==> src/rtl/ddr3_write_axi_bridge_if.sv <==
// rtl/ddr3_write_axi_bridge_if.sv - upstream write request and DDR3 IP write-channel bundle
interface ddr3_write_axi_bridge_if;
    logic         ddr_init_done;

    logic [27:0]  WRITE_ADDR;
    logic [3:0]   WRITE_LEN;
    logic         WRITE_ADDR_VALID;
    logic         WRITE_ADDR_READY;
    logic [255:0] WRITE_DATA;
    logic [31:0]  WRITE_STRB;
    logic         WRITE_DATA_READY;
    logic         WRITE_DATA_LAST;

    logic [27:0]  axi_awaddr;
    logic [3:0]   axi_awlen;
    logic         axi_awuser_ap;
    logic [3:0]   axi_awuser_id;
    logic         axi_awvalid;
    logic         axi_awready;
    logic [255:0] axi_wdata;
    logic [31:0]  axi_wstrb;
    logic         axi_wready;
    logic         axi_wusero_last;

    logic         busy;
    logic         err;

    // bridge side
    modport master (
        input  ddr_init_done,
        input  WRITE_ADDR, WRITE_LEN, WRITE_ADDR_VALID, WRITE_DATA, WRITE_STRB,
        output WRITE_ADDR_READY, WRITE_DATA_READY, WRITE_DATA_LAST,
        output axi_awaddr, axi_awlen, axi_awuser_ap, axi_awuser_id, axi_awvalid,
        input  axi_awready,
        output axi_wdata, axi_wstrb,
        input  axi_wready, axi_wusero_last,
        output busy, err
    );

    // upstream FIFO and DDR3 IP side
    modport slave (
        output ddr_init_done,
        output WRITE_ADDR, WRITE_LEN, WRITE_ADDR_VALID, WRITE_DATA, WRITE_STRB,
        input  WRITE_ADDR_READY, WRITE_DATA_READY, WRITE_DATA_LAST,
        input  axi_awaddr, axi_awlen, axi_awuser_ap, axi_awuser_id, axi_awvalid,
        output axi_awready,
        input  axi_wdata, axi_wstrb,
        output axi_wready, axi_wusero_last,
        input  busy, err
    );
endinterface

==> src/rtl/ddr3_write_axi_bridge.sv <==
// rtl/ddr3_write_axi_bridge.sv - upstream burst write requests to DDR3 IP AXI-style write channel
module ddr3_write_axi_bridge #(
    parameter logic       AP      = 1'b0,
    parameter logic [3:0] ID      = 4'd0,
    parameter int         TIMEOUT = 1023
) (
    input  logic                    clk,
    input  logic                    rst,
    ddr3_write_axi_bridge_if.master bus
);

    localparam logic [1:0] S_IDLE = 2'd0;
    localparam logic [1:0] S_ADDR = 2'd1;
    localparam logic [1:0] S_DATA = 2'd2;

    localparam int WDW = (TIMEOUT < 2) ? 1 : $clog2(TIMEOUT + 1);
    localparam logic [WDW-1:0] WD_MAX = WDW'(TIMEOUT);
    localparam logic [WDW-1:0] WD_ERR = WDW'(TIMEOUT - 1);

    logic [1:0]     state;
    logic [27:0]    cmd_addr;
    logic [3:0]     cmd_len;
    logic [3:0]     beat_cnt;
    logic [WDW-1:0] wdog;
    logic           err_q;

    logic addr_ready;
    logic addr_fire;
    logic aw_fire;
    logic beat_fire;
    logic final_beat;
    logic progress;

    assign addr_ready = !rst && (state == S_IDLE) && bus.ddr_init_done;
    assign addr_fire  = addr_ready && bus.WRITE_ADDR_VALID;
    assign aw_fire    = (state == S_ADDR) && bus.axi_awready;
    assign beat_fire  = (state == S_DATA) && bus.axi_wready;
    assign final_beat = beat_fire && (beat_cnt == cmd_len);
    // every state change and every accepted beat counts as forward progress
    assign progress   = addr_fire || aw_fire || beat_fire;

    always_ff @(posedge clk) begin
        if (rst) begin
            state    <= S_IDLE;
            cmd_addr <= 28'd0;
            cmd_len  <= 4'd0;
            beat_cnt <= 4'd0;
            wdog     <= '0;
            err_q    <= 1'b0;
        end else begin
            case (state)
                S_IDLE: begin
                    if (addr_fire) begin
                        cmd_addr <= bus.WRITE_ADDR;
                        cmd_len  <= bus.WRITE_LEN;
                        beat_cnt <= 4'd0;
                        state    <= S_ADDR;
                    end
                end
                S_ADDR: begin
                    if (aw_fire) begin
                        state <= S_DATA;
                    end
                end
                S_DATA: begin
                    if (beat_fire) begin
                        beat_cnt <= beat_cnt + 4'd1;
                        if (final_beat) begin
                            state <= S_IDLE;
                        end
                    end
                end
                default: state <= S_IDLE;
            endcase

            if ((state == S_IDLE) || progress) begin
                wdog <= '0;
            end else if (wdog != WD_MAX) begin
                wdog <= wdog + 1'b1;
            end

            // the IP's own last flag must agree with our beat count; burst completion ignores it
            if (beat_fire && (bus.axi_wusero_last != (beat_cnt == cmd_len))) begin
                err_q <= 1'b1;
            end
            if ((state != S_IDLE) && !progress && (wdog == WD_ERR)) begin
                err_q <= 1'b1;
            end
        end
    end

    assign bus.WRITE_ADDR_READY = addr_ready;
    assign bus.WRITE_DATA_READY = beat_fire;
    assign bus.WRITE_DATA_LAST  = final_beat;

    assign bus.axi_awaddr    = cmd_addr;
    assign bus.axi_awlen     = cmd_len;
    assign bus.axi_awuser_ap = AP;
    assign bus.axi_awuser_id = ID;
    assign bus.axi_awvalid   = (state == S_ADDR);

    // the IP has no wvalid; it only samples data on its own wready during a burst
    assign bus.axi_wdata = bus.WRITE_DATA;
    assign bus.axi_wstrb = bus.WRITE_STRB;

    assign bus.busy = (state != S_IDLE);
    assign bus.err  = err_q;

endmodule
==> src/flat_wrapper.sv <==
// flat-port wrapper written by rule: the top's interface ports become plain ports
module ddr3_write_axi_bridge_flat 
#(
    parameter logic       AP      = 1'b0,
    parameter logic [3:0] ID      = 4'd0,
    parameter int         TIMEOUT = 1023
)
  (clk, rst, bus_ddr_init_done, bus_WRITE_ADDR, bus_WRITE_LEN, bus_WRITE_ADDR_VALID, bus_WRITE_DATA, bus_WRITE_STRB, bus_WRITE_ADDR_READY, bus_WRITE_DATA_READY, bus_WRITE_DATA_LAST, bus_axi_awaddr, bus_axi_awlen, bus_axi_awuser_ap, bus_axi_awuser_id, bus_axi_awvalid, bus_axi_awready, bus_axi_wdata, bus_axi_wstrb, bus_axi_wready, bus_axi_wusero_last, bus_busy, bus_err);
  ddr3_write_axi_bridge_if bus_i ();
  input  logic clk;
  input  logic rst;
  input wire logic [$bits(bus_i.ddr_init_done)-1:0] bus_ddr_init_done;
  input wire logic [$bits(bus_i.WRITE_ADDR)-1:0] bus_WRITE_ADDR;
  input wire logic [$bits(bus_i.WRITE_LEN)-1:0] bus_WRITE_LEN;
  input wire logic [$bits(bus_i.WRITE_ADDR_VALID)-1:0] bus_WRITE_ADDR_VALID;
  input wire logic [$bits(bus_i.WRITE_DATA)-1:0] bus_WRITE_DATA;
  input wire logic [$bits(bus_i.WRITE_STRB)-1:0] bus_WRITE_STRB;
  output wire logic [$bits(bus_i.WRITE_ADDR_READY)-1:0] bus_WRITE_ADDR_READY;
  output wire logic [$bits(bus_i.WRITE_DATA_READY)-1:0] bus_WRITE_DATA_READY;
  output wire logic [$bits(bus_i.WRITE_DATA_LAST)-1:0] bus_WRITE_DATA_LAST;
  output wire logic [$bits(bus_i.axi_awaddr)-1:0] bus_axi_awaddr;
  output wire logic [$bits(bus_i.axi_awlen)-1:0] bus_axi_awlen;
  output wire logic [$bits(bus_i.axi_awuser_ap)-1:0] bus_axi_awuser_ap;
  output wire logic [$bits(bus_i.axi_awuser_id)-1:0] bus_axi_awuser_id;
  output wire logic [$bits(bus_i.axi_awvalid)-1:0] bus_axi_awvalid;
  input wire logic [$bits(bus_i.axi_awready)-1:0] bus_axi_awready;
  output wire logic [$bits(bus_i.axi_wdata)-1:0] bus_axi_wdata;
  output wire logic [$bits(bus_i.axi_wstrb)-1:0] bus_axi_wstrb;
  input wire logic [$bits(bus_i.axi_wready)-1:0] bus_axi_wready;
  input wire logic [$bits(bus_i.axi_wusero_last)-1:0] bus_axi_wusero_last;
  output wire logic [$bits(bus_i.busy)-1:0] bus_busy;
  output wire logic [$bits(bus_i.err)-1:0] bus_err;
  assign bus_i.ddr_init_done = bus_ddr_init_done;
  assign bus_i.WRITE_ADDR = bus_WRITE_ADDR;
  assign bus_i.WRITE_LEN = bus_WRITE_LEN;
  assign bus_i.WRITE_ADDR_VALID = bus_WRITE_ADDR_VALID;
  assign bus_i.WRITE_DATA = bus_WRITE_DATA;
  assign bus_i.WRITE_STRB = bus_WRITE_STRB;
  assign bus_WRITE_ADDR_READY = bus_i.WRITE_ADDR_READY;
  assign bus_WRITE_DATA_READY = bus_i.WRITE_DATA_READY;
  assign bus_WRITE_DATA_LAST = bus_i.WRITE_DATA_LAST;
  assign bus_axi_awaddr = bus_i.axi_awaddr;
  assign bus_axi_awlen = bus_i.axi_awlen;
  assign bus_axi_awuser_ap = bus_i.axi_awuser_ap;
  assign bus_axi_awuser_id = bus_i.axi_awuser_id;
  assign bus_axi_awvalid = bus_i.axi_awvalid;
  assign bus_i.axi_awready = bus_axi_awready;
  assign bus_axi_wdata = bus_i.axi_wdata;
  assign bus_axi_wstrb = bus_i.axi_wstrb;
  assign bus_i.axi_wready = bus_axi_wready;
  assign bus_i.axi_wusero_last = bus_axi_wusero_last;
  assign bus_busy = bus_i.busy;
  assign bus_err = bus_i.err;
  ddr3_write_axi_bridge #(.AP(AP), .ID(ID), .TIMEOUT(TIMEOUT)) u_core (.clk(clk), .rst(rst), .bus(bus_i));
endmodule
==> config.mk <==
export PLATFORM = asap7
export DESIGN_NAME = ddr3_write_axi_bridge_flat
export DESIGN_NICKNAME = d
export VERILOG_FILES = /design/src/rtl/ddr3_write_axi_bridge_if.sv /design/src/rtl/ddr3_write_axi_bridge.sv /design/src/flat_wrapper.sv
export SDC_FILE = /design/constraint.sdc
export NUM_CORES = 1
export LEC_CHECK = 0
export ABC_AREA = 1
export ABC_CLOCK_PERIOD_IN_PS = 725
export BUFFER_PORTS_ARGS = -buffer_cell BUFx4_ASAP7_75t_R
export CAP_MARGIN = 20
export CORE_AREA = 1 1 21.7 21.9
export CORNER = WC
export DETAILED_ROUTE_END_ITERATION = 16
export DIE_AREA = 0 0 22.7 22.9
export HOLD_SLACK_MARGIN = 15.0
export SLEW_MARGIN = 40
export SYNTH_ARGS = -nofsm -noshare
export SYNTH_HDL_FRONTEND = slang
export SYNTH_SLANG_ARGS = --single-unit
==> constraint.sdc <==
# times in ps, capacitances in fF
create_clock -name clk -period 725 [get_ports clk]
set_clock_uncertainty 20 [all_clocks]
set_input_delay 145 -clock clk [delete_from_list [all_inputs] [get_ports clk]]
set_output_delay 145 -clock clk [all_outputs]
set_load 5 [all_outputs]
Word-level counts from Yosys, hierarchy flattened
Cells that the tools add are included.

word-level totals
  register bits after elaboration = 49
  bits of input ports = 327
  output and inout bits = 331
  word-level logic and storage cells = 50

cells by class
  add/sub/neg operators = 2
  equality and inequality tests = 10
  muxes and demuxes = 10
  reductions and logical operators = 22

operators with widths
  kind                                                   number
  adder 10 x 1 -> 10 bit, second input constant          1
  == test 10 bit, second input constant                  1
  inequality test 10 bit, second input constant          1
  logical AND 1 bit                                      9
  two-way mux 2 bit                                      4
  two-way mux 4 bit                                      2
  one-hot mux 4 bit (2 select lines)                     1
  inequality test 2 x 1 -> 1 bit, second input constant  3
  one-hot mux 2 bit (3 select lines)                     1
  nonzero test 2 bit                                     3
  adder 4 x 1 -> 4 bit, second input constant            1
  == test 4 bit                                          1
  AND reduction 4 bit                                    1
  logical OR 1 bit                                       3
  AND reduction 3 bit                                    1
  == test 2 x 1 -> 1 bit, second input constant          1
  == test 2 bit, second input constant                   1
  logical NOT 1 bit                                      2
  logical NOT 2 bit                                      1
  two-way mux 1 bit                                      2
  inequality test 2 bit, second input constant           1
  AND reduction 2 bit                                    1
  OR reduction 2 bit                                     1
  inequality test 1 bit                                  1

Longest topological paths before layout
Gate-level depths: netlist of the first run.

  word-level depth = 10
  gate-level depth with buffers = 9
  depth with buffers taken out = 8

Least setup slack after synthesis of the first run
OpenSTA, ideal clock, no wires.

  kind = in2reg
  from = in rst
  to = reg u_core.beat_cnt[1]
  library setup time = 28.3 ps
  arrival = 400.4 ps
  required time = 676.7 ps
  slack = 276.4 ps
  cell stages on the path = 9
  buffers on the path = 2
  cells stage by stage = BUFx6f -> INVx5 -> NAND2x2 -> NOR2x2 -> NAND2x2 -> INVx4 -> BUFx6f -> AOI211x1 -> OA21x2

between the ends
  longest elaborated chain between the ends = 6

ends and longest elaborated chain
  item                                             RTL line                     text
  from (decl)                                      flat_wrapper.sv:11           input logic rst;
  logical NOT 1 bit                                ddr3_write_axi_bridge.sv:34  assign addr_ready = !rst && (state == S_IDLE) && bus.ddr_init_done;
  logical AND 1 bit (2 in series)                  ddr3_write_axi_bridge.sv:34
  named net bus_WRITE_ADDR_READY                   flat_wrapper.sv:18           output wire logic [$bits(bus_i.WRITE_ADDR_READY)-1:0] bus_WRITE_ADDR_READY;
  logical AND 1 bit                                ddr3_write_axi_bridge.sv:35  assign addr_fire = addr_ready && bus.WRITE_ADDR_VALID;
  inequality test 2 x 1 -> 1 bit (no source line)  -
  AND reduction 3 bit (no source line)             -
  to (signal assigned)                             ddr3_write_axi_bridge.sv:67  beat_cnt <= beat_cnt + 4'd1;
  to (decl)                                        ddr3_write_axi_bridge.sv:23  logic [3:0] beat_cnt;

The timed path passes the listed nets, and every way through them passes these cells.
A chain may end at the register's enable or synchronous reset.

Worst setup path in the final report of the first run
  from = reg u_core.beat_cnt[0]
  to = out bus_WRITE_DATA_LAST

between the ends
  longest elaborated chain between the ends = 2

ends and longest elaborated chain
  item               RTL line                     text
  == test 4 bit      ddr3_write_axi_bridge.sv:38  assign final_beat = beat_fire && (beat_cnt == cmd_len);
  logical AND 1 bit  ddr3_write_axi_bridge.sv:38
  to (decl)          flat_wrapper.sv:20           output wire logic [$bits(bus_i.WRITE_DATA_LAST)-1:0] bus_WRITE_DATA_LAST;

No other way between the ends.

==> results of run 1 <==
-- sequential cells by signal (all words and copies together) (netlist names) --
signal / cells
u_core.beat_cnt: 4
u_core.bus.err: 1
u_core.wdog: 10
u_core.bus.axi_awlen: 4
u_core.state: 2
u_core.bus.axi_awaddr: 28
-- path summary, 6_finish.rpt --
path,slack (ps),end,cells after the start
setup / recovery,146,bus_WRITE_DATA_LAST,5
hold / removal,60,u_core.bus.err,2
setup reg to reg,225,u_core.beat_cnt[2],7
hold reg to reg,60,u_core.wdog[9],1
-- power groups by stage --
| stage | clock network [mW] | registers, mW | logic, mW |
|---|---|---|---|
| 6_report | 0.0354 | 0.0669 | 0.0277 |
| 5_1_grt | 0.0391 | 0.0671 | 0.0291 |
| 4_1_cts | 0.0371 | 0.0670 | 0.0281 |
| 3_5_place_dp | 0 | 0.0697 | 0.0280 |
| 3_3_place_gp | 0 | 0.0698 | 0.0280 |
| 2_1_floorplan | 0 | 0.0695 | 0.0749 |
-- kinds of logic after synthesis --
family                 count (synthesis)
flip-flops                            49
buffers and inverters                359
other                                  1
AO/OA/AOI/OAI                         93
XOR/XNOR                              10
AND/OR/NAND/NOR                       49
-- worst reg2reg max path, stage delays in order, from the launching register on --
cell      delay, ps
DFFHQNx1        115
NAND2x2          46
NOR2x2           31
NAND2x2          66
BUFx2            99
AOI22x1          51
NOR2x1           20
AND2x2           31
-- cell usage in the layout, fill, tap and decap left out, types with 4 or more instances in the layout --
cell / n
AND2x2: 4
AOI21x1: 13
AND3x1: 4
BUFx4: 81
NAND2x1: 13
TIELOx1: 5
NOR2x1: 17
AO21x1: 7
XNOR2x2: 6
OAI21x1: 4
INVx1: 52
OA21x2: 67
XOR2x2: 4
DFFHQNx1: 49
NAND2x2: 4
-- final cells by class --
cell class | instances | area share [%]
timing repair buffer | 77 | 16.85
sequential | 49 | 30.75
tap | 154 | 9.664
clock buffer | 5 | 1.098
clock inverter | 3 | 0.5648
multi-input combinational | 152 | 35.05
tie | 5 | 0.4707
inverter | 56 | 5.554
-- through the flow --
stage / hold WS [ps] / instance area, µm² / util (%)
2_1_floorplan: 57.89 / 55.75 / -
3_3_place_gp: 60.75 / 45.69 / 10.65
3_5_place_dp: 61.19 / 45.69 / 10.65
4_1_cts: 53.26 / 46.47 / 10.84
5_1_grt: 49.45 / 46.47 / 10.84
6_report: 60.02 / 46.47 / 10.84
-- metal layers --
layer	vias up	track usage, %
M1	991	-
M2	1217	4.552
M3	237	3.784
M4	426	4.149
M5	196	3.808
M6	16	2.158
M7	-	0.6410
==> metrics.txt, run 1 <==
# TYPE chip_impl_metric gauge
chip_impl_info{name="hold_path.class",value="primary input to flop"} 1
chip_impl_metric{name="final_cells",unit=""} 501
chip_impl_metric{name="track_usage",unit="%"} 3.436
chip_impl_metric{name="total_power",unit="mW"} 0.1300
chip_impl_metric{name="initial_utilization",unit="%"} 12.96
chip_impl_metric{name="combPwrFrac",unit="%"} 21.3
chip_impl_metric{name="number_of_global_route_vias_before_repair",unit=""} 3038
chip_impl_info{name="timing.critical_path.slowest_stage_cell",value="DFFHQNx1"} 1
chip_impl_metric{name="io_buffer_count",unit=""} 76
chip_impl_metric{name="critical_path_peak_fanout",unit=""} 4
chip_impl_metric{name="cts_hold_repair.buffers",unit=""} 0
chip_impl_metric{name="cp_data_arrival_time",unit="ps"} 414
chip_impl_info{name="top_signal_layer_used",value="M7"} 1
chip_impl_metric{name="final_net_count",unit=""} 673
chip_impl_info{name="tritoncts",value="done"} 1
chip_impl_metric{name="route.detailed.vias_per_inst",unit=""} 6.154
chip_impl_metric{name="drive_above_1_share",unit="%"} 50.72
chip_impl_metric{name="timing.slew.headroom",unit="%"} 58.04
chip_impl_metric{name="irDropWorstVdd",unit="mV"} 0.5681
chip_impl_metric{name="max_clock_freq",unit="MHz"} 1728
chip_impl_metric{name="critPathRequiredTime",unit="ps"} 560
chip_impl_metric{name="fp.dieW",unit="µm"} 22.70
chip_impl_metric{name="detail_route.wirelength.m2",unit="µm"} 365
chip_impl_metric{name="cts_buffer_depth",unit=""} 2
chip_impl_metric{name="m4RoutedLength",unit="µm"} 351
chip_impl_info{name="ys_dominant_reg_cell",value="DFFHQNx1"} 1
chip_impl_metric{name="cts.sink_count",unit=""} 49
chip_impl_info{name="cts_root_buffer",value="BUFx4"} 1
chip_impl_metric{name="dr_total_vias",unit=""} 3083
chip_impl_metric{name="avgRoutedWirePerCell",unit="µm"} 3.084
chip_impl_metric{name="clock_latency",unit="ps"} 93
chip_impl_info{name="synth_top_cells_by_count",value="299 x BUFx2, 67 x OA21x2, 52 x INVx1"} 1
chip_impl_metric{name="syn_avg_cell_area",unit="µm²"} 0.09907
chip_impl_info{name="cp-startpoint",value="u_core.beat_cnt[0]"} 1
chip_impl_metric{name="ctsHtreeMaxLevel",unit=""} 2
chip_impl_metric{name="grt_pass1_wl",unit="µm"} 1998
chip_impl_metric{name="route.antenna.remaining_nets",unit=""} 0
chip_impl_metric{name="timing_worst_slew_pin_value",unit="ps"} 134.3
chip_impl_metric{name="hold_viol_final",unit=""} 0
chip_impl_metric{name="ys_seq_elements",unit=""} 49
chip_impl_metric{name="io-pin-count",unit=""} 658
chip_impl_metric{name="final_period_minus_worst_setup_slack",unit="ps"} 578.9
chip_impl_metric{name="setup-violations-final",unit=""} 0
chip_impl_metric{name="power.density",unit="nW/µm²"} 2798
chip_impl_metric{name="p_leak",unit="nW"} 642.1
chip_impl_info{name="r2r-start",value="u_core.state[1]"} 1
chip_impl_info{name="synth.top_cells.by_area",value="BUFx2 39%, DFFHQNx1 26%, OA21x2 12%"} 1
chip_impl_metric{name="min_period_over_period",unit="%"} 79.84
chip_impl_metric{name="slew_viols_final",unit=""} 0
chip_impl_metric{name="fp.dieH",unit="µm"} 22.90
chip_impl_info{name="hold_start",value="rst"} 1
chip_impl_info{name="timing.critical_path.from_type",value="flop"} 1
chip_impl_metric{name="wirelength",unit="µm"} 1545
chip_impl_info{name="worst_path_dominant_cell_family",value="flip-flops"} 1
chip_impl_metric{name="crit_buf_inv",unit=""} 1
chip_impl_metric{name="synth-warning-count",unit=""} 1
chip_impl_metric{name="async_flop_share",unit="%"} 0
chip_impl_metric{name="netSwitchingPower",unit="mW"} 0.03855
chip_impl_metric{name="seqCellArea",unit="µm²"} 14.29
chip_impl_metric{name="design.core.area",unit="µm²"} 428.9
chip_impl_metric{name="max_cap_violations",unit=""} 0
chip_impl_metric{name="design.die.area",unit="µm²"} 519.8
chip_impl_metric{name="ant_cells",unit=""} 0
chip_impl_metric{name="drtIter0Drc",unit=""} 31
chip_impl_metric{name="dp_hpwl",unit="µm"} 1241
chip_impl_metric{name="multi_input_area",unit="µm²"} 16.29
chip_impl_metric{name="post-place-ws",unit="ps"} 112.1
chip_impl_info{name="cp_cell_sequence",value="XNOR2x2 -> AND2x2 -> NAND2x1 -> NOR2x1 -> BUFx4"} 1
chip_impl_metric{name="synth-adder-area-share",unit="%"} 0
chip_impl_info{name="outcome",value="completed"} 1
chip_impl_info{name="largest_family_of_logic_cells_by_synthesized_area",value="buffers and inverters"} 1
chip_impl_metric{name="routed-wl-m3",unit="µm"} 394
chip_impl_info{name="synth_area_leader_cell",value="BUFx2"} 1
chip_impl_metric{name="critPathMaxStageDelay",unit="ps"} 108
chip_impl_metric{name="area_growth",unit="%"} -16.40
chip_impl_metric{name="layout.filler_cells",unit=""} 1610
chip_impl_info{name="yosysMostFrequentCell",value="BUFx2"} 1
chip_impl_metric{name="pin_count_of_the_biggest_net_entering_global_routing",unit=""} 36
chip_impl_metric{name="grt_overflow",unit=""} 0
chip_impl_metric{name="tns",unit="ps"} 0
chip_impl_info{name="worstSetupEndpointType",value="output port"} 1
chip_impl_metric{name="layout_setup_ws",unit="ps"} 146.1
chip_impl_metric{name="power.switching_fraction",unit="%"} 29.65
chip_impl_metric{name="power.clock.fraction",unit="%"} 27.2
chip_impl_metric{name="drc",unit=""} 0
chip_impl_metric{name="clock_slew_at_the_register_clock_pins_of_the_worst_setup_and_hold_paths",unit="ps"} 49
chip_impl_info{name="rsz_0062_raised_after_global_routing",value="no"} 1
chip_impl_metric{name="synth-compound-area-share",unit="%"} 17.55
chip_impl_info{name="criticalPathCategory",value="flop to output port"} 1
chip_impl_metric{name="internal_power",unit="mW"} 0.09083
chip_impl_metric{name="synthCells",unit=""} 561
chip_impl_metric{name="p_seq_share",unit="%"} 51.5
chip_impl_metric{name="ys_seq_area_share",unit="%"} 25.71
chip_impl_metric{name="post_cts.resized_instances",unit=""} 0
chip_impl_metric{name="synth-xor-area-share",unit="%"} 2.886
chip_impl_metric{name="rows",unit=""} 77
chip_impl_metric{name="cell_count_after_placement",unit=""} 493
chip_impl_metric{name="synth_cell_types",unit=""} 25
chip_impl_metric{name="netlist.area_leader.share",unit="%"} 39.22
chip_impl_metric{name="numCtsBuffers",unit=""} 5
chip_impl_metric{name="post_synth_instance_area",unit="µm²"} 55.58
chip_impl_metric{name="synth_simple_gate_area_share",unit="%"} 8.867
chip_impl_metric{name="detail_route.first_pass.iterations",unit=""} 2
chip_impl_metric{name="cts_setup_buffers",unit=""} 0
chip_impl_metric{name="place_congestion",unit=""} 0.5254
(Power assumes the default switching activity.)
==> inputs of run 2 (changes only) <==
--- a/config.mk
+++ b/config.mk
@@ -5,14 +5,14 @@
 export SDC_FILE = /design/constraint.sdc
 export NUM_CORES = 1
 export LEC_CHECK = 0
-export ABC_AREA = 1
-export ABC_CLOCK_PERIOD_IN_PS = 725
+export ABC_AREA = 0
+export ABC_CLOCK_PERIOD_IN_PS = 480
 export BUFFER_PORTS_ARGS = -buffer_cell BUFx4_ASAP7_75t_R
 export CAP_MARGIN = 20
-export CORE_AREA = 1 1 21.7 21.9
+export CORE_AREA = 1 1 21.6 21.8
 export CORNER = WC
 export DETAILED_ROUTE_END_ITERATION = 16
-export DIE_AREA = 0 0 22.7 22.9
+export DIE_AREA = 0 0 22.6 22.8
 export HOLD_SLACK_MARGIN = 15.0
 export SLEW_MARGIN = 40
 export SYNTH_ARGS = -nofsm -noshare
==> constraint.sdc (replaced) <==
# times in ps, capacitances in fF
create_clock -name clk -period 480 [get_ports clk]
set_clock_uncertainty 20 [all_clocks]
set_input_delay 96 -clock clk [delete_from_list [all_inputs] [get_ports clk]]
set_output_delay 96 -clock clk [all_outputs]
set_load 5 [all_outputs]
==> run 2 against run 1 <==
Effect of this change:
- flip-flop and latch count unchanged
- synthesized cell count increased by 2.5%
- die area decreased by 0.88%
- critical endpoint unchanged
- largest power group unchanged
==> metrics.txt, run 2 <==
# TYPE chip_impl_metric gauge
chip_impl_info{name="ys_dominant_reg_cell",value="DFFHQNx1"} 1
chip_impl_metric{name="crit_buf_inv",unit=""} 1
chip_impl_metric{name="ys_seq_area_share",unit="%"} 24.61
chip_impl_metric{name="async_flop_share",unit="%"} 0
chip_impl_info{name="cp-startpoint",value="u_core.bus.axi_awlen[0]"} 1
chip_impl_metric{name="grt_overflow",unit=""} 0
chip_impl_metric{name="netlist.area_leader.share",unit="%"} 39.18
chip_impl_metric{name="p_leak",unit="nW"} 627.8
chip_impl_metric{name="rows",unit=""} 76
chip_impl_metric{name="cp_data_arrival_time",unit="ps"} 355
chip_impl_metric{name="area_growth",unit="%"} -22.20
chip_impl_metric{name="clock_slew_at_the_register_clock_pins_of_the_worst_setup_and_hold_paths",unit="ps"} 52
chip_impl_metric{name="drc",unit=""} 0
chip_impl_info{name="criticalPathCategory",value="flop to output port"} 1
chip_impl_metric{name="finalInstanceArea",unit="µm²"} 45.17
chip_impl_metric{name="post_synth_instance_area",unit="µm²"} 58.06
chip_impl_metric{name="number_of_global_route_vias_before_repair",unit=""} 3089
chip_impl_metric{name="grt_pass1_wl",unit="µm"} 2000
chip_impl_info{name="worstSetupEndpointType",value="output port"} 1
chip_impl_metric{name="critical_path_peak_fanout",unit=""} 2
chip_impl_info{name="yosysMostFrequentCell",value="BUFx2"} 1
chip_impl_metric{name="dp_hpwl",unit="µm"} 1231
chip_impl_metric{name="finalCoreUtilization",unit="%"} 10.70
chip_impl_metric{name="final_net_count",unit=""} 660
chip_impl_info{name="outcome",value="completed"} 1
chip_impl_metric{name="placement.cell_area",unit="µm²"} 43.35
chip_impl_metric{name="max_clock_freq",unit="MHz"} 2121
chip_impl_metric{name="io_buffer_count",unit=""} 76
chip_impl_metric{name="design.die.area",unit="µm²"} 515.3
chip_impl_info{name="critical_path.endpoint",value="bus_WRITE_DATA_LAST"} 1
chip_impl_metric{name="layout_setup_ws",unit="ps"} 8.628
chip_impl_metric{name="irDropWorstVdd",unit="mV"} 0.9883
chip_impl_metric{name="avgRoutedWirePerCell",unit="µm"} 3.091
chip_impl_metric{name="cts.sink_count",unit=""} 49
chip_impl_metric{name="rr_worst_depth",unit=""} 6
chip_impl_info{name="r2r-start",value="u_core.state[0]"} 1
chip_impl_metric{name="clock_latency",unit="ps"} 91
chip_impl_info{name="layout_common_cells",value="80 x BUFx4, 48 x DFFHQNx1, 40 x INVx1"} 1
chip_impl_metric{name="track_usage",unit="%"} 3.356
chip_impl_metric{name="place_congestion",unit=""} 0.5214
chip_impl_metric{name="critPathRequiredTime",unit="ps"} 364
chip_impl_metric{name="detail_route.first_pass.iterations",unit=""} 4
chip_impl_metric{name="final_period_minus_worst_setup_slack",unit="ps"} 471.4
chip_impl_metric{name="design.core.area",unit="µm²"} 422.2
chip_impl_metric{name="timing.slew.headroom",unit="%"} 67.27
chip_impl_metric{name="ys_seq_elements",unit=""} 49
chip_impl_metric{name="initial_utilization",unit="%"} 13.75
chip_impl_metric{name="max_cap_violations",unit=""} 0
chip_impl_metric{name="final_cells",unit=""} 486
chip_impl_metric{name="ant_cells",unit=""} 0
chip_impl_metric{name="hold-worst-slack",unit="ps"} 25.94
chip_impl_info{name="timing.critical_path.from_type",value="flop"} 1
chip_impl_metric{name="total_power",unit="mW"} 0.1938
chip_impl_info{name="timing.critical_path.slowest_stage_cell",value="DFFHQNx1"} 1
chip_impl_metric{name="drtIter0Drc",unit=""} 91
chip_impl_metric{name="r2r_slack",unit="ps"} 50
chip_impl_info{name="worst_path_dominant_cell_family",value="flip-flops"} 1
chip_impl_metric{name="critical_path_depth",unit=""} 4
chip_impl_info{name="synth_area_leader_cell",value="BUFx2"} 1
chip_impl_metric{name="drive_above_1_share",unit="%"} 57.49
chip_impl_metric{name="io-pin-count",unit=""} 658
chip_impl_metric{name="timing_worst_slew_pin_value",unit="ps"} 104.7
chip_impl_metric{name="wirelength",unit="µm"} 1502
chip_impl_info{name="synth.top_cells.by_area",value="BUFx2 39%, DFFHQNx1 25%, BUFx6f 8.5%"} 1
chip_impl_metric{name="critPathMaxStageDelay",unit="ps"} 98
chip_impl_metric{name="synth-warning-count",unit=""} 1
chip_impl_metric{name="layout.filler_cells",unit=""} 1617
chip_impl_metric{name="post-place-ws",unit="ps"} 51.07
chip_impl_info{name="regToRegEndpoint",value="u_core.bus.axi_awaddr[12]"} 1
chip_impl_metric{name="route.antenna.remaining_nets",unit=""} 0
chip_impl_info{name="cp_cell_sequence",value="XNOR2x2 -> AND4x2 -> AND2x4 -> BUFx6f"} 1
chip_impl_metric{name="min_period_over_period",unit="%"} 98.20
chip_impl_metric{name="route.detailed.vias_per_inst",unit=""} 6.537
chip_impl_metric{name="power.density",unit="nW/µm²"} 4291
chip_impl_metric{name="cts_buffer_depth",unit=""} 2
chip_impl_info{name="rsz_0062_raised_after_global_routing",value="yes"} 1
chip_impl_metric{name="fp.dieW",unit="µm"} 22.60
chip_impl_metric{name="hold_viol_final",unit=""} 0
chip_impl_metric{name="cell_count_after_placement",unit=""} 469
chip_impl_metric{name="syn_avg_cell_area",unit="µm²"} 0.1010
chip_impl_metric{name="synthCells",unit=""} 575
chip_impl_metric{name="ctsHtreeMaxLevel",unit=""} 2
chip_impl_metric{name="tns",unit="ps"} 0
chip_impl_info{name="tritoncts",value="done"} 1
chip_impl_info{name="mostFrequentLayoutCell",value="BUFx4"} 1
chip_impl_info{name="synth_top_cells_by_count",value="312 x BUFx2, 49 x DFFHQNx1, 42 x INVx1"} 1
chip_impl_info{name="cts_root_buffer",value="BUFx4"} 1
chip_impl_metric{name="pin_count_of_the_biggest_net_entering_global_routing",unit=""} 21
chip_impl_metric{name="slew_viols_final",unit=""} 0
chip_impl_info{name="hold_path.class",value="primary input to flop"} 1
chip_impl_metric{name="fp.dieH",unit="µm"} 22.80
chip_impl_metric{name="largest_reg_flops",unit=""} 28
chip_impl_metric{name="synth_cell_types",unit=""} 26
chip_impl_metric{name="numCtsBuffers",unit=""} 5
chip_impl_metric{name="setup-violations-final",unit=""} 0
chip_impl_metric{name="dr_total_vias",unit=""} 3177
[run 2: changes by cell type after synthesis, moves of 5 or more]
cell / delta
OR2x2: +34
BUFx6f: +30
OA21x2: -65
BUFx2: +13
OR4x1: +5
NOR2x1: -9
AO21x1: -5
INVx1: -10
AOI21x1: -11
OR3x1: +6
OA211x2: +38
NAND2x1: -6
[run 2: worst min path at each step]
stage / from / to / slack (ps) / cells after the start
after global routing: bus_axi_awready / u_core.state[1] / 17 / 2
after global placement: u_core.bus.err / u_core.bus.err / 82 / 2
after detailed placement: u_core.bus.err / u_core.bus.err / 83 / 2
after floorplan: rst / u_core.beat_cnt[0] / 67 / 1
final: bus_axi_awready / u_core.state[1] / 26 / 2
after CTS: bus_axi_awready / u_core.state[1] / 21 / 2
[run 2: worst register-to-register path: cells and delay by family, from the launching register on]
| kind | cells | stage delay (ps) |
|---|---|---|
| simple gates | 3 | 154 |
| buf+inv | 2 | 104 |
| flops | 1 | 96 |
| compound gates | 1 | 53 |
[run 2: layer usage]
| layer | routed length (µm) | GRT usage [%] |
|---|---|---|
| M7 | 14 | 0.2909 |
| M6 | 103 | 2.798 |
| M5 | 245 | 2.847 |
| M4 | 284 | 3.080 |
| M3 | 396 | 3.941 |
| M2 | 457 | 5.632 |
[run 2: layout make-up]
cell class                 count  area (µm²)  share of cell area [%]
sequential                    49       14.30                   31.67
tap                          152       4.432                   9.813
multi-input combinational    137       14.26                   31.57
timing repair buffer          93       9.069                   20.08
inverter                      42       1.866                   4.132
clock inverter                 3      0.5103                   1.130
tie                            5      0.2187                  0.4842
clock buffer                   5      0.5103                   1.130
[run 2: cells by family (layout without fill, tap and decap cells)]
kind of cell / after synthesis / count (layout) / share of synthesized area [%]
other: 1 / 5 / 0.07534
DFF: 49 / 49 / 24.61
and+or+nand+nor: 79 / 79 / 12.43
buffers and inverters: 388 / 143 / 50.88
AOI/OAI and AO/OA: 52 / 52 / 10.35
xor gates and xnor gates: 6 / 6 / 1.657
[run 2: report_power, final]
group	total (mW)	switching, mW	internal, mW
Combinational	0.0378	0.0184	0.0190
Sequential	0.101	0.00124	0.0992
Clock	0.0554	0.0371	0.0183
Total	0.194	0.0567	0.136
[run 2: repair_timing]
| action | CTS | global route |
|---|---|---|
| gates resized for setup | 5 | 1 |
| hold buffers | 1 | 0 |
| setup buffers | 8 | 0 |
| endpoints found under the hold margin | 1 | 0 |
| endpoints found under the setup margin | 3 | 3 |
| pin swaps | 2 | 2 |
==> inputs of run 3 (changes only) <==
--- a/config.mk
+++ b/config.mk
@@ -11,9 +11,11 @@
 export CAP_MARGIN = 20
 export CORE_AREA = 1 1 21.6 21.8
 export CORNER = WC
+export CTS_CLUSTER_SIZE = 16
 export DETAILED_ROUTE_END_ITERATION = 16
 export DIE_AREA = 0 0 22.6 22.8
 export HOLD_SLACK_MARGIN = 15.0
+export PLACE_DENSITY = 0.55
 export SLEW_MARGIN = 40
 export SYNTH_ARGS = -nofsm -noshare
 export SYNTH_HDL_FRONTEND = slang
==> run 3 against run 2 <==
Effect of this change:
- final cell count rose by 0.82%
- final area rose by 0.68%
- power rose by 4.9%
- worst hold slack improved by 5.0 ps
- combinational power rose by 2%
- fmax rose by 0.92%
- critical path depth did not move
- critical endpoint unchanged
- clock-buffer cell count rose by 3
- non-clock buffer count rose by 4
- setup slack improved by 4.3 ps
==> metrics.txt, run 3 (same netlist as run 2, synthesis figures left out) <==
# TYPE chip_impl_metric gauge
chip_impl_info{name="critical_path.endpoint",value="bus_WRITE_DATA_LAST"} 1
chip_impl_info{name="worstSetupEndpointType",value="output port"} 1
chip_impl_info{name="cts_root_buffer",value="BUFx4"} 1
chip_impl_info{name="timing.critical_path.slowest_stage_cell",value="DFFHQNx1"} 1
chip_impl_metric{name="setup-violations-final",unit=""} 0
chip_impl_metric{name="finalCoreUtilization",unit="%"} 10.77
chip_impl_info{name="mostFrequentLayoutCell",value="BUFx4"} 1
chip_impl_info{name="outcome",value="completed"} 1
chip_impl_metric{name="grt_pass1_wl",unit="µm"} 1849
chip_impl_metric{name="largest_reg_flops",unit=""} 28
chip_impl_metric{name="rr_worst_depth",unit=""} 7
chip_impl_metric{name="r2r_slack",unit="ps"} 31
chip_impl_metric{name="initial_utilization",unit="%"} 13.75
chip_impl_metric{name="critical_path_peak_fanout",unit=""} 2
chip_impl_metric{name="design.core.area",unit="µm²"} 422.2
chip_impl_metric{name="detail_route.first_pass.iterations",unit=""} 2
chip_impl_metric{name="clock_slew_at_the_register_clock_pins_of_the_worst_setup_and_hold_paths",unit="ps"} 47
chip_impl_metric{name="fp.dieW",unit="µm"} 22.60
chip_impl_info{name="timing.critical_path.from_type",value="flop"} 1
chip_impl_metric{name="area_growth",unit="%"} -21.67
chip_impl_metric{name="dr_total_vias",unit=""} 3121
chip_impl_metric{name="track_usage",unit="%"} 3.090
chip_impl_metric{name="critPathMaxStageDelay",unit="ps"} 100
chip_impl_metric{name="post-place-ws",unit="ps"} 47.42
chip_impl_metric{name="min_period_over_period",unit="%"} 97.31
chip_impl_info{name="cp-startpoint",value="u_core.bus.axi_awlen[2]"} 1
chip_impl_metric{name="ctsHtreeMaxLevel",unit=""} 2
chip_impl_metric{name="cp_data_arrival_time",unit="ps"} 351
chip_impl_metric{name="layout_setup_ws",unit="ps"} 12.91
chip_impl_metric{name="io_buffer_count",unit=""} 76
chip_impl_info{name="rsz_0062_raised_after_global_routing",value="yes"} 1
chip_impl_info{name="tritoncts",value="done"} 1
chip_impl_info{name="layout_common_cells",value="80 x BUFx4, 48 x DFFHQNx1, 41 x INVx1"} 1
chip_impl_metric{name="numCtsBuffers",unit=""} 5
chip_impl_metric{name="hold_viol_final",unit=""} 0
chip_impl_metric{name="fp.dieH",unit="µm"} 22.80
chip_impl_metric{name="wirelength",unit="µm"} 1409
chip_impl_metric{name="slew_viols_final",unit=""} 0
chip_impl_metric{name="number_of_global_route_vias_before_repair",unit=""} 2975
chip_impl_metric{name="cts_buffer_depth",unit=""} 2
chip_impl_metric{name="routed-wl-m3",unit="µm"} 402
chip_impl_metric{name="cts.sink_count",unit=""} 49
chip_impl_info{name="regToRegEndpoint",value="u_core.bus.axi_awaddr[16]"} 1
chip_impl_metric{name="drc",unit=""} 0
chip_impl_metric{name="clock_latency",unit="ps"} 90
chip_impl_metric{name="max_clock_freq",unit="MHz"} 2141
chip_impl_metric{name="design.die.area",unit="µm²"} 515.3
chip_impl_metric{name="p_leak",unit="nW"} 636.6
chip_impl_metric{name="rows",unit=""} 76
chip_impl_metric{name="place_congestion",unit=""} 0.4968
chip_impl_metric{name="final_net_count",unit=""} 664
chip_impl_metric{name="drive_above_1_share",unit="%"} 57.99
chip_impl_metric{name="power.density",unit="nW/µm²"} 4471
chip_impl_metric{name="max_cap_violations",unit=""} 0
chip_impl_metric{name="grt_overflow",unit=""} 0
chip_impl_metric{name="m4RoutedLength",unit="µm"} 285
chip_impl_metric{name="dp_hpwl",unit="µm"} 1118
chip_impl_metric{name="timing_worst_slew_pin_value",unit="ps"} 112.6
chip_impl_info{name="hold_path.class",value="primary input to flop"} 1
chip_impl_metric{name="route.antenna.remaining_nets",unit=""} 0
chip_impl_metric{name="layout.filler_cells",unit=""} 1612
chip_impl_metric{name="irDropWorstVdd",unit="mV"} 1.164
chip_impl_info{name="cp_cell_sequence",value="XNOR2x2 -> AND4x2 -> AND2x4 -> BUFx6f"} 1
chip_impl_metric{name="finalInstanceArea",unit="µm²"} 45.48
chip_impl_info{name="r2r-start",value="u_core.state[1]"} 1
chip_impl_info{name="criticalPathCategory",value="flop to output port"} 1
chip_impl_metric{name="final_period_minus_worst_setup_slack",unit="ps"} 467.1
chip_impl_metric{name="placement.cell_area",unit="µm²"} 43.33
chip_impl_metric{name="detail_route.wirelength.m2",unit="µm"} 386
chip_impl_metric{name="drtIter0Drc",unit=""} 64
chip_impl_metric{name="route.detailed.vias_per_inst",unit=""} 6.369
chip_impl_metric{name="ant_cells",unit=""} 0
chip_impl_metric{name="pin_count_of_the_biggest_net_entering_global_routing",unit=""} 21
chip_impl_metric{name="critPathRequiredTime",unit="ps"} 364
chip_impl_metric{name="avgRoutedWirePerCell",unit="µm"} 2.876
chip_impl_metric{name="io-pin-count",unit=""} 658
chip_impl_metric{name="timing.slew.headroom",unit="%"} 64.81
## run 3: changes by cell type in the layout (fill, tap and decap cells not counted), sizes merged
| cell | change |
|---|---|
| BUF | +7 |
| INV | -2 |
| CKINVDC | -1 |
## run 3: how the worst min path moves through the flow
stage / from / to / slack, ps / cells after the start
5_1_grt: bus_axi_awready / u_core.state[1] / 22 / 2
3_5_place_dp: u_core.bus.err / u_core.bus.err / 83 / 2
2_1_floorplan: rst / u_core.beat_cnt[0] / 67 / 1
6_report: rst / u_core.beat_cnt[0] / 31 / 3
4_1_cts: rst / u_core.beat_cnt[0] / 24 / 3
3_3_place_gp: u_core.bus.err / u_core.bus.err / 83 / 2
## run 3: what timing repair did
action	CTS	global route
pin swaps	3	2
endpoints found under the hold margin	1	0
gates resized for setup	6	1
hold buffers	1	0
setup buffers	7	5
endpoints found under the setup margin	2	2
## run 3: layout make-up
cell class | instances | area [µm²] | share of cell area (%)
tap | 152 | 4.432 | 9.747
multi-input combinational | 137 | 14.32 | 31.48
sequential | 49 | 14.30 | 31.45
clock buffer | 8 | 0.9914 | 2.180
inverter | 42 | 1.852 | 4.072
timing repair buffer | 97 | 9.360 | 20.58
tie | 5 | 0.2187 | 0.4809
## run 3: through the flow
stage                     TNS (ps)  instances  power (mW)  hold WS [ps]
final                            0        490      0.2033         30.92
after global routing        -5.839        490      0.2118         21.80
after CTS                  -0.7844        485      0.2080         23.57
after detailed placement         0        469      0.1419         83.09
after global placement           0        469      0.1419         83.33
after floorplan                  0        579      0.2202         67.32
## run 3: report_power, final
group / internal, mW / switching (mW) / total [mW]
combinational: 0.0195 / 0.0183 / 0.0384
sequential: 0.0992 / 0.00129 / 0.101
clock: 0.0301 / 0.0342 / 0.0643
total: 0.149 / 0.0539 / 0.203
## run 3: routing by layer
| metal | global-route usage (%) | part of all wire [%] |
|---|---|---|
| M6 | 2.180 | 5.7 |
| M2 | 4.662 | 27 |
| M3 | 3.895 | 29 |
| M5 | 2.862 | 17 |
| M7 | 0.2262 | 0.85 |
| M4 | 3.095 | 20 |
## run 3: critical path, delay by kind of cell, from the launching register on
family,cells,cell delay [ps]
and+or+nand+nor,2,83
DFF,1,100
buffers and inverters,1,26
xor gates and xnor gates,1,52
